$ cat src/rtl/axi_cache_pkg.sv
// Shared AXI write-path encodings and the burst controller state type.
// Used by axi_wr_burst_ctrl and axi_addr_gen.
package axi_cache_pkg;

  typedef enum logic [1:0] {
    BURST_FIXED = 2'b00,
    BURST_INCR  = 2'b01,
    BURST_WRAP  = 2'b10,
    BURST_RSVD  = 2'b11
  } burst_e;

  typedef enum logic [1:0] {
    RESP_OKAY   = 2'b00,
    RESP_SLVERR = 2'b10
  } resp_e;

  typedef enum logic [1:0] {
    ST_IDLE  = 2'd0,
    ST_BURST = 2'd1,
    ST_RESP  = 2'd2
  } wr_state_e;

  // WRAP bursts must span 2, 4, 8 or 16 beats.
  function automatic logic wrap_len_ok(input logic [7:0] len);
    return (len == 8'd1) || (len == 8'd3) || (len == 8'd7) || (len == 8'd15);
  endfunction

endpackage

$ cat src/rtl/axi_addr_gen.sv
// Next-beat address for FIXED/INCR/WRAP bursts; purely combinational, no
// latency, no flow control.
module axi_addr_gen
  import axi_cache_pkg::*;
#(
  parameter int ADDR_WIDTH = 32
) (
  input  logic [ADDR_WIDTH-1:0] i_addr,
  input  logic [1:0]            i_burst,
  input  logic [2:0]            i_size,
  input  logic [7:0]            i_len,
  output logic [ADDR_WIDTH-1:0] o_next_addr
);

  logic [ADDR_WIDTH-1:0] w_step;
  logic [ADDR_WIDTH-1:0] w_incr;
  logic [ADDR_WIDTH-1:0] w_wrap_mask;

  assign w_step      = ADDR_WIDTH'(1) << i_size;
  assign w_incr      = i_addr + w_step;
  // Wrap window is (len+1) beats of 2^size bytes; legal lengths make it a power of two.
  assign w_wrap_mask = ((ADDR_WIDTH'(i_len) + ADDR_WIDTH'(1)) << i_size) - ADDR_WIDTH'(1);

  always_comb begin
    o_next_addr = i_addr;
    case (burst_e'(i_burst))
      BURST_INCR: o_next_addr = w_incr;
      BURST_WRAP: o_next_addr = (i_addr & ~w_wrap_mask) | (w_incr & w_wrap_mask);
      default:    o_next_addr = i_addr;
    endcase
  end

endmodule

$ cat src/rtl/axi_wr_burst_ctrl.sv
// Splits one AXI write burst into per-beat cache write requests and returns B.
// W->cache is combinational (zero latency); wready follows cache ready; one burst outstanding.
module axi_wr_burst_ctrl
  import axi_cache_pkg::*;
#(
  parameter int ADDR_WIDTH = 32,
  parameter int DATA_WIDTH = 64,
  parameter int ID_WIDTH   = 4
) (
  input  logic                    clk,
  input  logic                    rst_n,
  input  logic [ADDR_WIDTH-1:0]   in_awaddr,
  input  logic [ID_WIDTH-1:0]     in_awid,
  input  logic [1:0]              in_awburst,
  input  logic [2:0]              in_awsize,
  input  logic [7:0]              in_awlen,
  input  logic                    in_awvalid,
  output logic                    in_awready,
  input  logic [DATA_WIDTH-1:0]   in_wdata,
  input  logic [DATA_WIDTH/8-1:0] in_wstrb,
  input  logic                    in_wlast,
  input  logic                    in_wvalid,
  output logic                    in_wready,
  output logic [ID_WIDTH-1:0]     out_bid,
  output logic [1:0]              out_bresp,
  output logic                    out_bvalid,
  input  logic                    out_bready,
  output logic [ADDR_WIDTH-1:0]   wr_req_addr,
  output logic [DATA_WIDTH-1:0]   wr_req_data,
  output logic [DATA_WIDTH/8-1:0] wr_req_strb,
  output logic                    wr_req_valid,
  input  logic                    wr_req_ready
);

  localparam logic [2:0] SIZE_MAX = 3'($clog2(DATA_WIDTH / 8));

  wr_state_e             r_state;
  wr_state_e             w_state_nxt;
  logic [ID_WIDTH-1:0]   r_id;
  logic [ADDR_WIDTH-1:0] r_addr;
  logic [1:0]            r_burst;
  logic [2:0]            r_size;
  logic [7:0]            r_len;
  logic [8:0]            r_cnt;
  logic                  r_drop;
  logic                  r_err;

  logic                  w_aw_hs;
  logic                  w_aw_bad;
  logic                  w_beat;
  logic                  w_cnt_term;
  logic [ADDR_WIDTH-1:0] w_next_addr;

  axi_addr_gen #(
    .ADDR_WIDTH (ADDR_WIDTH)
  ) u_addr_gen (
    .i_addr      (r_addr),
    .i_burst     (r_burst),
    .i_size      (r_size),
    .i_len       (r_len),
    .o_next_addr (w_next_addr)
  );

  assign w_aw_hs    = in_awvalid && in_awready;
  assign w_aw_bad   = (in_awburst == BURST_RSVD) || (in_awsize > SIZE_MAX) ||
                      ((in_awburst == BURST_WRAP) && !wrap_len_ok(in_awlen));
  assign w_beat     = (r_state == ST_BURST) && in_wvalid && in_wready;
  assign w_cnt_term = (r_cnt == {1'b0, r_len});

  assign wr_req_addr = r_addr;
  assign wr_req_data = in_wdata;
  assign wr_req_strb = in_wstrb;

  always_comb begin
    w_state_nxt  = r_state;
    in_awready   = 1'b0;
    in_wready    = 1'b0;
    wr_req_valid = 1'b0;
    out_bvalid   = 1'b0;
    out_bid      = '0;
    out_bresp    = RESP_OKAY;
    case (r_state)
      ST_IDLE: begin
        in_awready = 1'b1;
        if (w_aw_hs) w_state_nxt = ST_BURST;
      end
      ST_BURST: begin
        // Illegal bursts are swallowed: every beat accepted, nothing forwarded.
        if (r_drop) begin
          in_wready = 1'b1;
        end else begin
          in_wready    = wr_req_ready;
          wr_req_valid = in_wvalid;
        end
        if (w_beat && w_cnt_term) w_state_nxt = ST_RESP;
      end
      ST_RESP: begin
        out_bvalid = 1'b1;
        out_bid    = r_id;
        out_bresp  = (r_drop || r_err) ? RESP_SLVERR : RESP_OKAY;
        if (out_bready) w_state_nxt = ST_IDLE;
      end
      default: w_state_nxt = ST_IDLE;
    endcase
  end

  always_ff @(posedge clk or negedge rst_n) begin
    if (!rst_n) begin
      r_state <= ST_IDLE;
      r_id    <= '0;
      r_addr  <= '0;
      r_burst <= '0;
      r_size  <= '0;
      r_len   <= '0;
      r_cnt   <= '0;
      r_drop  <= 1'b0;
      r_err   <= 1'b0;
    end else begin
      r_state <= w_state_nxt;
      if (w_aw_hs) begin
        r_id    <= in_awid;
        r_addr  <= in_awaddr;
        r_burst <= in_awburst;
        r_size  <= in_awsize;
        r_len   <= in_awlen;
        r_cnt   <= '0;
        r_drop  <= w_aw_bad;
        r_err   <= 1'b0;
      end else if (w_beat) begin
        r_cnt  <= r_cnt + 9'd1;
        r_addr <= w_next_addr;
        if (in_wlast != w_cnt_term) r_err <= 1'b1;
      end
    end
  end

endmodule

$ cat config.mk
export PLATFORM = asap7
export DESIGN_NAME = axi_wr_burst_ctrl
export DESIGN_NICKNAME = d
export VERILOG_FILES = /design/src/rtl/axi_cache_pkg.sv /design/src/rtl/axi_addr_gen.sv /design/src/rtl/axi_wr_burst_ctrl.sv
export SDC_FILE = /design/constraint.sdc
export NUM_CORES = 1
export LEC_CHECK = 0
export BUFFER_PORTS_ARGS = -buffer_cell BUFx2_ASAP7_75t_R
export CAP_MARGIN = 20
export CORE_MARGIN = 1
export CORE_UTILIZATION = 56
export CORNER = BC
export DETAILED_ROUTE_END_ITERATION = 8
export PLACE_DENSITY = 0.89
export SYNTH_ARGS = -nofsm -noshare
export SYNTH_HDL_FRONTEND = slang
export SYNTH_SLANG_ARGS = --single-unit
$ cat constraint.sdc
# times in ps, capacitances in fF
create_clock -name clk -period 890 [get_ports clk]
set_input_delay 0 -clock clk [delete_from_list [all_inputs] [get_ports clk]]
set_output_delay 0 -clock clk [all_outputs]
set_load 2 [all_outputs]
==> summary.txt, run 1 <==
Status
  • Status: finished, final reports clean

Setup path
  • CP max-delay cell: DFFASRHQNx1
  • CP required: 932 ps
  • Critical path cell sequence: INVx1, OR4x1, OA211x2, OR2x2, OA31x2, OR5x1, OR5x1, OR4x1, OA211x2
  • Crit-path max FO: 35
  • Worst EP arrival: 513 ps
  • Startpoint types: flip-flop
  • Critical Path Max Stage Delay: 118 ps
  • Worst setup EP type: flip-flop
  • Critical path class: reg -> reg

STA
  • Endpoints failing setup: 0
  • Part of the cycle the worst path needs: 0.528
  • Max Freq: 2130 MHz
  • Worst slew pin tran: 231 ps
  • Final Hold Fails: 0
  • Setup Skew: 4.02 ps
  • Slew Viols, Final: 0
  • Setup TNS: 0 ps
  • Min Tclk post-route: 470 ps
  • RSZ-0062 raised after global routing: no
  • Slew headroom: 0.278

Clock tree
  • Root buf cell: BUFx4
  • Post-CTS setup buffers: 0
  • CTS tree: done
  • # H-tree levels: 3
  • Reg clk slew, reported paths: 16 ps
  • Post-CTS Hold Fix Bufs: 131
  • Worst-skew pair later-pin latency: 49 ps
  • Clock Sinks: 62
  • Post-cts sizing count: 0
  • CTS Buf Count: 9
  • Clk buf depth: 2

Global routing
  • Number of global-route vias before repair: 6655
  • Total gr overflow: 0
  • Global-route usage over all layers: 0.124
  • Largest net degree at the start of global routing: 63
  • First-pass GRT wire length: 3230 um

Synth
  • Simple-gate share of the synthesized area: 0.267
  • Adder-Cell Fraction of Synth Area: 0
  • Gate Count Post-Synth: 686
  • Post-synth cell types: 39
  • Synth Register Bits: 62
  • Syn Area/Cell: 0.122 um^2
  • Ys Warns: 1
  • Largest family of logic cells by synthesized area: simple AND/OR/NAND/NOR gates
  • Area share of xor/xnor cells in the synthesized design: 0.0825
  • Sequential-to-total area share from yosys stat: 0.281
  • Mapped cell area: 83.7 um^2
  • Compound-cell area share of the yosys netlist: 0.235

Route
  • Drt total wl: 2070 um
  • Vias: 7262
  • Drc violations: 0
  • Avg Vias per Cell: 7.51
  • Iteration count of the initial detailed-routing pass: 6
  • WL per Instance: 2.14 um
  • First DRT Iteration DRCs: 191
  • Routed Antenna Nets: 0

Die
  • Full die area: 202 um^2
  • Initial cell density of the core: 0.580
  • IO Pins: 242
  • Chip Width: 14.2 um
  • Die height: 14.2 um
  • Core area: 144 um^2
  • Row count: 44

Placed design
  • Post-DP HPWL: 1380 um
  • # port buffers: 96
  • GP Congestion: 0.589

Layout
  • Most frequent cells in the layout: BUFx2, AO21x1, DFFASRHQNx1, TIEHIx1
  • Post-Route Utilization: 0.687
  • FF+latch area: 23.5 um^2
  • Synthesis-to-finish area growth: 18.5%
  • Fill cell count: 578
  • Nets: 1002
  • N_diodes: 0
  • Multi-input gate area: 49.0 um^2
  • Commonest non-fill, non-tap cell in the layout: BUFx2
  • Proportion of layout cells with a drive suffix above 1: 0.477

Power and ir drop
  • Worst VDD drop: 0.00240 V
  • Leak pwr: 0.0551 uW
  • PD cells: 10000 mW/mm^2

Hold path
  • Hold Path Class: in -> out

Run
  • Max Cap Violations: 0
[through the flow]
step                      setup WS [ps]  power, uW  cell area, um^2  hold slack [ps]  cells
after global routing                411       1020             99.2           0.0449    967
after floorplan                     584        799             86.4            -16.9    747
final                               420        993             99.2           0.0409    967
after global placement              442        848             87.2           0.0412    815
after CTS                           433        978             98.9           0.0412    962
after detailed placement            436        860             87.2           0.0412    815
[worst paths after layout]
check                           slack, ps  cells after the start              end            from
worst max-delay path                  420                      9  wr_req_addr[28]       r_size[1]
worst min-delay path                 0.04                      0   wr_req_strb[5]     in_wstrb[5]
worst max register to register        420                      9  wr_req_addr[28]       r_size[1]
worst min register to register         47                      1   wr_req_addr[8]  wr_req_addr[8]
max in group asynchronous             828                      3        r_size[1]           rst_n
min in group asynchronous               5                      3  wr_req_addr[10]           rst_n
[metal layers]
metal | GRT usage | wire length, um | vias to the layer above | part of all wire
M1 | - | - | 2626 | -
M2 | 0.268 | 617 | 3750 | 0.30
M3 | 0.263 | 1050 | 681 | 0.51
M4 | 0.0345 | 301 | 167 | 0.15
M5 | 0.0289 | 86 | 38 | 0.041
M6 | 0.0105 | 15 | 0 | 0.0072
M7 | 0 | 0 | - | 0
[cells in the mapped netlist]
cell,number,area (um^2)
BUFx3,4,0.350
AO211x2,1,0.233
OA221x2,1,0.233
NOR2x1,24,2.10
AND3x1,23,2.01
OA31x2,3,0.656
OA21x2,25,2.55
OR2x2,23,2.01
INVx1,52,2.27
AO22x1,1,0.131
AOI22x1,3,0.437
TIEHIx1,1,0.0437
AND2x2,52,4.55
AO21x1,63,5.51
AO31x2,3,0.700
BUFx6f,3,0.437
XNOR2x1,1,0.175
OAI22x1,2,0.292
BUFx2,111,8.09
NAND2x1,28,2.45
OR3x1,30,2.62
OA211x2,18,2.10
OA222x2,1,0.175
OAI21x1,11,1.28
NOR3x1,6,0.962
XOR2x2,9,1.44
AO32x1,8,0.933
AO221x1,7,1.02
AND4x1,5,0.510
AOI21x1,14,1.63
XNOR2x2,33,5.29
AOI221x1,2,0.408
DFFASRHQNx1,62,23.5
OR5x1,15,1.75
AND5x1,1,0.117
TIELOx1,1,0.0437
OR4x1,29,2.96
AOI211x1,8,1.40
NAND3x1,2,0.321
[cell families (layout without fill, tap and decap cells)]
| group | after synthesis | after routing |
|---|---|---|
| AND/OR/NAND/NOR | 238 | 238 |
| AO/OA/AOI/OAI | 171 | 171 |
| buffers and inverters | 170 | 302 |
| flip-flops | 62 | 62 |
| XOR/XNOR | 43 | 43 |
| other | 2 | 63 |
[where the power goes]
part | internal (uW) | switching [uW]
registers | 169 | 101
clock network | 53.7 | 42.6
logic | 344 | 283
[state kept, by name, indices dropped and copies added, names as in the netlist]
register / count
r_burst: 2
r_id: 4
r_err: 1
r_drop: 1
r_size: 3
r_state: 2
r_len: 8
r_cnt: 9
wr_req_addr: 32
[worst max-delay path, delay by kind of cell, from the launching register on]
| family | cells | cell delay (ps) |
|---|---|---|
| buffers and inverters | 1 | 78 |
| AND/OR/NAND/NOR | 5 | 176 |
| AO/OA/AOI/OAI | 3 | 85 |
| flip-flops | 1 | 118 |
[area by class of cell]
class,instances,area share
clock inverters,3,0.00265
well taps,88,0.0259
repair buffers,234,0.172
clock buffers,13,0.0181
flip-flops and latches,62,0.237
tie cells,63,0.0278
inverters,52,0.0229
multi-input cells,452,0.494
No activity file was read; power rests on OpenSTA's default activity.
==> run 2, diff against run 1 <==
--- a/config.mk
+++ b/config.mk
@@ -5,13 +5,14 @@
 export SDC_FILE = /design/constraint.sdc
 export NUM_CORES = 1
 export LEC_CHECK = 0
+export ABC_AREA = 1
 export BUFFER_PORTS_ARGS = -buffer_cell BUFx2_ASAP7_75t_R
 export CAP_MARGIN = 20
 export CORE_MARGIN = 1
-export CORE_UTILIZATION = 56
+export CORE_UTILIZATION = 48
 export CORNER = BC
 export DETAILED_ROUTE_END_ITERATION = 8
-export PLACE_DENSITY = 0.89
+export PLACE_DENSITY = 0.8
 export SYNTH_ARGS = -nofsm -noshare
 export SYNTH_HDL_FRONTEND = slang
 export SYNTH_SLANG_ARGS = --single-unit
==> constraint.sdc (replaced) <==
# times in ps, capacitances in fF
create_clock -name clk -period 430 [get_ports clk]
set_input_delay 0 -clock clk [delete_from_list [all_inputs] [get_ports clk]]
set_output_delay 0 -clock clk [all_outputs]
set_load 2 [all_outputs]
==> run 2 against run 1 <==
- the run now ends with negative hold slack unresolved
- combinational power increased to 2.6 times the previous value
- flip-flop and latch count unchanged
- via count increased by 4.5%
- sequential share of layout area decreased by 2.4 points
- register-to-register slack got worse by 350 ps
- critical path type unchanged
- hold slack got worse by 2.8 ps
- count of clock-buffer cells in the layout unchanged
- first-iteration DRC count decreased by 3.7%
- clock skew about the same
- synthesized cell count increased by 13%
- sequential power increased by 78%
- utilization decreased by 9.0 points
==> summary.txt, run 2 <==
Status
  • Status: finished, violations left
  • Violated checks: negative hold slack

Setup path
  • Worst setup EP type: flip-flop
  • Crit-path max FO: 12 (-66%)
  • Critical path cell sequence: INVx1, NOR2x1, NOR2x1, INVx2, AO21x1, AND3x1, INVx1, AOI21x1, BUFx2, AOI22x1, BUFx2
  • CP max-delay cell: INVx1
  • Worst path bufs/invs: 5 (+4)
  • Critical Path Max Stage Delay: 52 ps (-66 ps)
  • Worst EP arrival: 407 ps (-106 ps)
  • Startpoint types: flip-flop
  • Critical path class: reg -> reg
  • Family with the most delay on the worst path: buffers and inverters
  • CP required: 475 ps (-458 ps)

Global routing
  • First-pass GRT wire length: 3250 um (+0.56%)
  • Global-route usage over all layers: 0.0991 (-0.0247)
  • Largest net degree at the start of global routing: 63 (unchanged)
  • Number of global-route vias before repair: 7117 (+6.9%)
  • Total gr overflow: 0 (unchanged)

STA
  • Endpoints failing setup: 0 (unchanged)
  • Worst slew pin tran: 232 ps (+0.324 ps)
  • Slew headroom: 0.277 (-0.00101)
  • Part of the cycle the worst path needs: 0.842 (+0.314)
  • Slew Viols, Final: 0 (unchanged)
  • Setup TNS: 0 ps (unchanged)
  • Setup Skew: 4.06 ps (+0.0340 ps)
  • Max Freq: 2760 MHz (+30%)
  • Hold WS: -2.74 ps (-2.78 ps)
  • RSZ-0062 raised after global routing: no
  • Min Tclk post-route: 362 ps (-108 ps)
  • Final Hold Fails: 4 (+4)

Clock tree
  • CTS Buf Count: 9 (unchanged)
  • Worst-skew pair later-pin latency: 48 ps (about the same)
  • Reg clk slew, reported paths: 18 ps (+2 ps)
  • Post-CTS setup buffers: 0 (unchanged)
  • Clk buf depth: 2 (unchanged)
  • Post-CTS Hold Fix Bufs: 175 (+34%)
  • Root buf cell: BUFx4
  • # H-tree levels: 3 (unchanged)
  • CTS tree: done
  • Post-cts sizing count: 0 (unchanged)
  • Clock Sinks: 62 (unchanged)

Power and ir drop
  • Switch Pwr: 1150 uW (+170%)
  • Seq pwr share: 0.206 (-0.066)
  • Internal: 1190 uW (+110%)
  • Clk pwr share: 0.081 (-0.016)
  • Sw frac: 0.492 (+0.0627)
  • Leak pwr: 0.0599 uW (+8.8%)
  • Worst VDD drop: 0.00514 V (+110%)
  • PD cells: 21200 mW/mm^2 (+110%)
  • Combinational share of power: 0.713 (+0.082)
  • Post-route total power: 2330 uW (+140%)

Run
  • Max Cap Violations: 0 (unchanged)

Layout
  • Most frequent cells in the layout: BUFx2, INVx1, NOR2x1
  • Nets: 1154 (+15%)
  • Fill cell count: 959 (+66%)
  • Synthesis-to-finish area growth: 21.7%
  • Commonest non-fill, non-tap cell in the layout: BUFx2
  • Non-filler cells, final: 1131 (+17%)
  • Finished Cell Area: 110 um^2 (+11%)
  • Max reg flops: 32 (unchanged)
  • Proportion of layout cells with a drive suffix above 1: 0.396 (-0.0809)
  • N_diodes: 0 (unchanged)

Synth
  • Synth Register Bits: 62 (unchanged)
  • Adder-Cell Fraction of Synth Area: 0 (unchanged)
  • Ys async rst share: 1.00 (unchanged)
  • Mapped cell area: 90.6 um^2 (+8.2%)
  • Synth top area cells: DFFASRHQNx1, AOI21x1, NOR2x1
  • Gate Count Post-Synth: 777 (+13%)
  • Ys Warns: 1 (unchanged)
  • Sequential-to-total area share from yosys stat: 0.259 (-0.0212)
  • Commonest cells in the netlist: BUFx2, INVx1, NOR2x1, AO21x1, AOI21x1
  • Area share of xor/xnor cells in the synthesized design: 0.0269 (-0.0557)
  • Syn Area/Cell: 0.117 um^2 (-4.5%)
  • Post-synth top flop: DFFASRHQNx1
  • Post-synth cell types: 45 (+15%)
  • Largest family of logic cells by synthesized area: compound AO/OA/AOI/OAI gates
  • Top cell type's share of synthesized area: 0.259 (-0.0212)
  • Compound-cell area share of the yosys netlist: 0.298 (+0.0625)
  • Simple-gate share of the synthesized area: 0.275 (+0.00780)
  • Synth area leader: DFFASRHQNx1

Die
  • Die height: 15.7 um (+11%)
  • Row count: 50 (+14%)
  • Chip Width: 15.7 um (+11%)
  • Full die area: 248 um^2 (+22%)
  • IO Pins: 242 (unchanged)
  • Core area: 184 um^2 (+28%)
  • Initial cell density of the core: 0.491 (-0.0889)

Route
  • Vias: 7588 (+4.5%)
  • M2 WL: 720 um (+17%)
  • Routed Antenna Nets: 0 (unchanged)
  • Drt total wl: 2000 um (-3.6%)
  • M3 Routed Length: 996 um (-5.4%)
  • Iteration count of the initial detailed-routing pass: 4 (-2)
  • First DRT Iteration DRCs: 184 (-3.7%)
  • DR WL M4: 191 um (-37%)
  • Avg Vias per Cell: 6.71 (-11%)
  • Drc violations: 0 (unchanged)
  • WL per Instance: 1.77 um (-18%)

Placed design
  • Placed insts: 938 (+15%)
  • Placed instance area: 95.4 um^2 (+9.3%)
  • GP Congestion: 0.584 (-0.75%)
  • # port buffers: 96 (unchanged)
  • Post-DP HPWL: 1440 um (+4.5%)

Hold path
  • Hold Path Class: in -> async
run 2: cell types whose count changed in the layout (fill, tap and decap cells not counted), sizes merged, moves of 16 or more:
cell   previous run  this run
AND2             52        30
AND3             23        43
AOI21            14        67
BUF             247       293
INV              55        97
NAND2            28        51
NOR2             24        86
OA211            18         2
OAI21            11        53
OR2              23         3
OR3              30         2
OR4              29        11
XNOR2            34         5
run 2: layout make-up:
cell class / count / area, um^2 / share of cell area
clock buffer: 13 / 1.68 / 0.0152
clock inverter: 3 / 0.277 / 0.00251
inverter: 94 / 4.27 / 0.0388
multi-input combinational: 516 / 54.3 / 0.493
sequential: 62 / 23.5 / 0.213
tap: 100 / 2.92 / 0.0265
tie: 63 / 2.76 / 0.0250
timing repair buffer: 280 / 20.5 / 0.186
run 2: per-stage QoR:
step	utilization	setup WS, ps
finish	0.598	68.0
global route	0.598	55.9
CTS	0.597	77.4
detailed placement	0.517	87.0
global placement	0.517	92.6
floorplan	-	129
run 2: metal layers:
metal	vias to the layer above	global-route usage	share of wire
M7	-	0	0
M6	0	0.00283	0.0010
M5	26	0.0284	0.043
M4	182	0.0212	0.096
M3	473	0.208	0.50
M2	3951	0.221	0.36
M1	2956	-	-
run 2: power by group through the flow:
stage	clock [uW]	sequential (uW)	combinational, uW
after floorplan	0	440	1450
after CTS	191	479	1650
final	190	481	1660
after global routing	198	487	1740
after detailed placement	0	484	1530
after global placement	0	483	1510
run 2: worst paths after layout:
check                                     start              end  slack [ps]  cells after the start
min in group clk                    in_wdata[4]   wr_req_data[4]        0.04                      0
worst min-delay path                      rst_n        r_size[0]          -3                      1
worst min register to register  wr_req_addr[18]  wr_req_addr[18]          49                      1
max in group asynchronous                 rst_n          r_id[0]         391                      1
worst max register to register       r_burst[0]  wr_req_addr[25]          68                     11
worst max-delay path                 r_burst[0]  wr_req_addr[25]          68                     11
run 2: logic make-up (layout without fill, tap and decap cells):
kind of cell | count (synthesis) | count (layout)
and+or+nand+nor | 252 | 252
AOI/OAI and AO/OA | 249 | 249
buffers and inverters | 197 | 390
DFF | 62 | 62
xor gates and xnor gates | 15 | 15
other | 2 | 63
==> run 3, diff against run 2 <==
--- a/config.mk
+++ b/config.mk
@@ -9,10 +9,10 @@
 export BUFFER_PORTS_ARGS = -buffer_cell BUFx2_ASAP7_75t_R
 export CAP_MARGIN = 20
 export CORE_MARGIN = 1
-export CORE_UTILIZATION = 48
+export CORE_UTILIZATION = 53
 export CORNER = BC
 export DETAILED_ROUTE_END_ITERATION = 8
-export PLACE_DENSITY = 0.8
+export PLACE_DENSITY = 0.84
 export SYNTH_ARGS = -nofsm -noshare
 export SYNTH_HDL_FRONTEND = slang
 export SYNTH_SLANG_ARGS = --single-unit
==> constraint.sdc (replaced) <==
# times in ps, capacitances in fF
create_clock -name clk -period 340 [get_ports clk]
set_input_delay 0 -clock clk [delete_from_list [all_inputs] [get_ports clk]]
set_output_delay 0 -clock clk [all_outputs]
set_load 2 [all_outputs]
==> run 3 against run 2 <==
- non-clock buffer count increased by 16
- routed wire length increased by 1.7%
- sequential share of layout area decreased by 0.31 points
- die area decreased by 8.3%
- design area increased by 1.5%
- the flow now finishes without violations
- clock skew decreased by 1.1 ps
==> summary.txt, run 3 (synthesis results as in run 2) <==
Layout
  • Fill cell count: 851 (-11%)
  • Max reg flops: 32 (unchanged)
  • Proportion of layout cells with a drive suffix above 1: 0.405 (+0.00923)
  • Finished Cell Area: 112 um^2 (+1.5%)
  • FF+latch area: 23.5 um^2 (unchanged)
  • Synthesis-to-finish area growth: 23.5%
  • N_diodes: 0 (unchanged)
  • Commonest non-fill, non-tap cell in the layout: BUFx2
  • Multi-input gate area: 54.3 um^2 (unchanged)
  • Post-Route Utilization: 0.663 (+0.0654)
  • Nets: 1170 (+1.4%)
  • Most frequent cells in the layout: BUFx2, INVx1, NOR2x1

Global routing
  • Number of global-route vias before repair: 7293 (+2.5%)
  • Global-route usage over all layers: 0.109 (+0.0104)
  • Largest net degree at the start of global routing: 63 (unchanged)
  • Total gr overflow: 0 (unchanged)
  • First-pass GRT wire length: 3290 um (+1.4%)

STA
  • Setup TNS: 0 ps (unchanged)
  • Setup Skew: 2.96 ps (-1.10 ps)
  • Endpoints failing setup: 0 (unchanged)
  • Max Freq: 3090 MHz (+12%)
  • Part of the cycle the worst path needs: 0.953 (+0.111)
  • Final Hold Fails: 0 (-4)
  • Slew headroom: 0.296 (+0.0193)
  • Slew Viols, Final: 0 (unchanged)
  • Worst slew pin tran: 225 ps (-6.18 ps)
  • Min Tclk post-route: 324 ps (-38.0 ps)
  • RSZ-0062 raised after global routing: no

Status
  • Status: finished, final reports clean

Clock tree
  • Reg clk slew, reported paths: 18 ps (about the same)
  • Worst-skew pair later-pin latency: 47 ps (about the same)
  • CTS Buf Count: 9 (unchanged)
  • Root buf cell: BUFx4
  • Clock Sinks: 62 (unchanged)
  • CTS tree: done
  • # H-tree levels: 3 (unchanged)
  • Clk buf depth: 2 (unchanged)

Setup path
  • CP required: 374 ps (-100 ps)
  • Crit-path max FO: 7 (-5)
  • Worst EP arrival: 358 ps (-49 ps)
  • Startpoint types: flip-flop
  • Critical path class: reg -> reg
  • Worst setup EP type: flip-flop

Hold path
  • Hold Path Class: in -> out

Die
  • Row count: 48 (-4.0%)
  • Full die area: 227 um^2 (-8.3%)
  • Die height: 15.1 um (-4.2%)
  • Chip Width: 15.1 um (-4.2%)
  • Core area: 169 um^2 (-8.6%)
  • Initial cell density of the core: 0.537 (+0.0459)
  • IO Pins: 242 (unchanged)

Placed design
  • # port buffers: 96 (unchanged)
  • GP Congestion: 0.590 (+0.98%)
  • Post-DP HPWL: 1460 um (+1.4%)
  • Placed instance area: 96.5 um^2 (+1.2%)

Run
  • Max Cap Violations: 0 (unchanged)

Power and ir drop
  • Leak pwr: 0.0614 uW (+2.4%)
  • PD cells: 27000 mW/mm^2 (+27%)
  • Worst VDD drop: 0.00670 V (+30%)

Route
  • Vias: 7793 (+2.7%)
  • Drc violations: 0 (unchanged)
  • Avg Vias per Cell: 6.82 (+1.6%)
  • First DRT Iteration DRCs: 153 (-17%)
  • WL per Instance: 1.78 um (+0.63%)
  • Routed Antenna Nets: 0 (unchanged)
  • Drt total wl: 2030 um (+1.7%)
  • Iteration count of the initial detailed-routing pass: 4 (unchanged)
==> run 3: cell count changes in the layout (fill, tap and decap cells not counted), sizes merged <==
cell	previous run	this run
CKINVDC	0	1
BUF	293	307
INV	97	98
==> run 3: path summary, 6_finish.rpt <==
check	from	endpoint	slack (ps)	cells after the start
worst max register to register	r_size[2]	wr_req_addr[28]	16	13
min in group asynchronous	rst_n	wr_req_addr[1]	6	2
worst min-delay path	in_wdata[4]	wr_req_data[4]	0.04	0
worst min register to register	wr_req_addr[5]	wr_req_addr[5]	50	2
worst max-delay path	r_size[2]	wr_req_addr[28]	16	13
max in group asynchronous	rst_n	wr_req_addr[11]	290	2
==> run 3: metal layers <==
metal,wire length [um],vias to the layer above,GRT usage
M7,0,-,0
M6,4,0,0.00477
M5,82,34,0.0281
M4,231,172,0.0214
M3,1040,552,0.241
M2,671,4045,0.235
M1,-,2990,-
==> run 3: critical path, stage by stage, from the launching register on <==
cell and delay, ps:
DFFASRHQNx1 59, BUFx3 26, OR4x1 32, NAND2x1 22
NOR2x1 16, AO21x1 20, AOI21x1 19, NOR3x1 22
NAND2x1 25, INVx1 16, NAND3x1 13, AOI21x1 12
OAI21x1 11, BUFx2 14
==> run 3: metrics by stage <==
step	hold slack, ps	total power (uW)	instances	setup WS, ps
after global routing	0.0449	3120	1143	4.86
after CTS	0.0412	2990	1141	5.65
after detailed placement	0.0412	2590	946	22.3
after floorplan	-16.9	2380	838	38.6
after global placement	0.0412	2570	946	27.5
final	0.0411	3020	1143	16.0
==> run 3: power by group <==
part	total (uW)	leakage [uW]	internal [uW]	switching, uW
logic	2210	0.0528	987	1220
clock network	228	0.00144	107	121
registers	577	0.00716	438	139
total	3020	0.0614	1530	1480
==> run 3: area by class of cell <==
cell class,instances,share of cell area
clock buffer,11,0.0119
clock inverter,5,0.00613
inverter,94,0.0382
multi-input combinational,516,0.486
sequential,62,0.210
tap,96,0.0250
tie,63,0.0246
timing repair buffer,296,0.198
==> run 3: what timing repair did <==
item,4_1_cts,5_1_grt
setup endpoints to repair,0,4
resized for setup,0,0
setup buffers,0,2
endpoints found under the hold margin,63,0
hold buffers,179,0
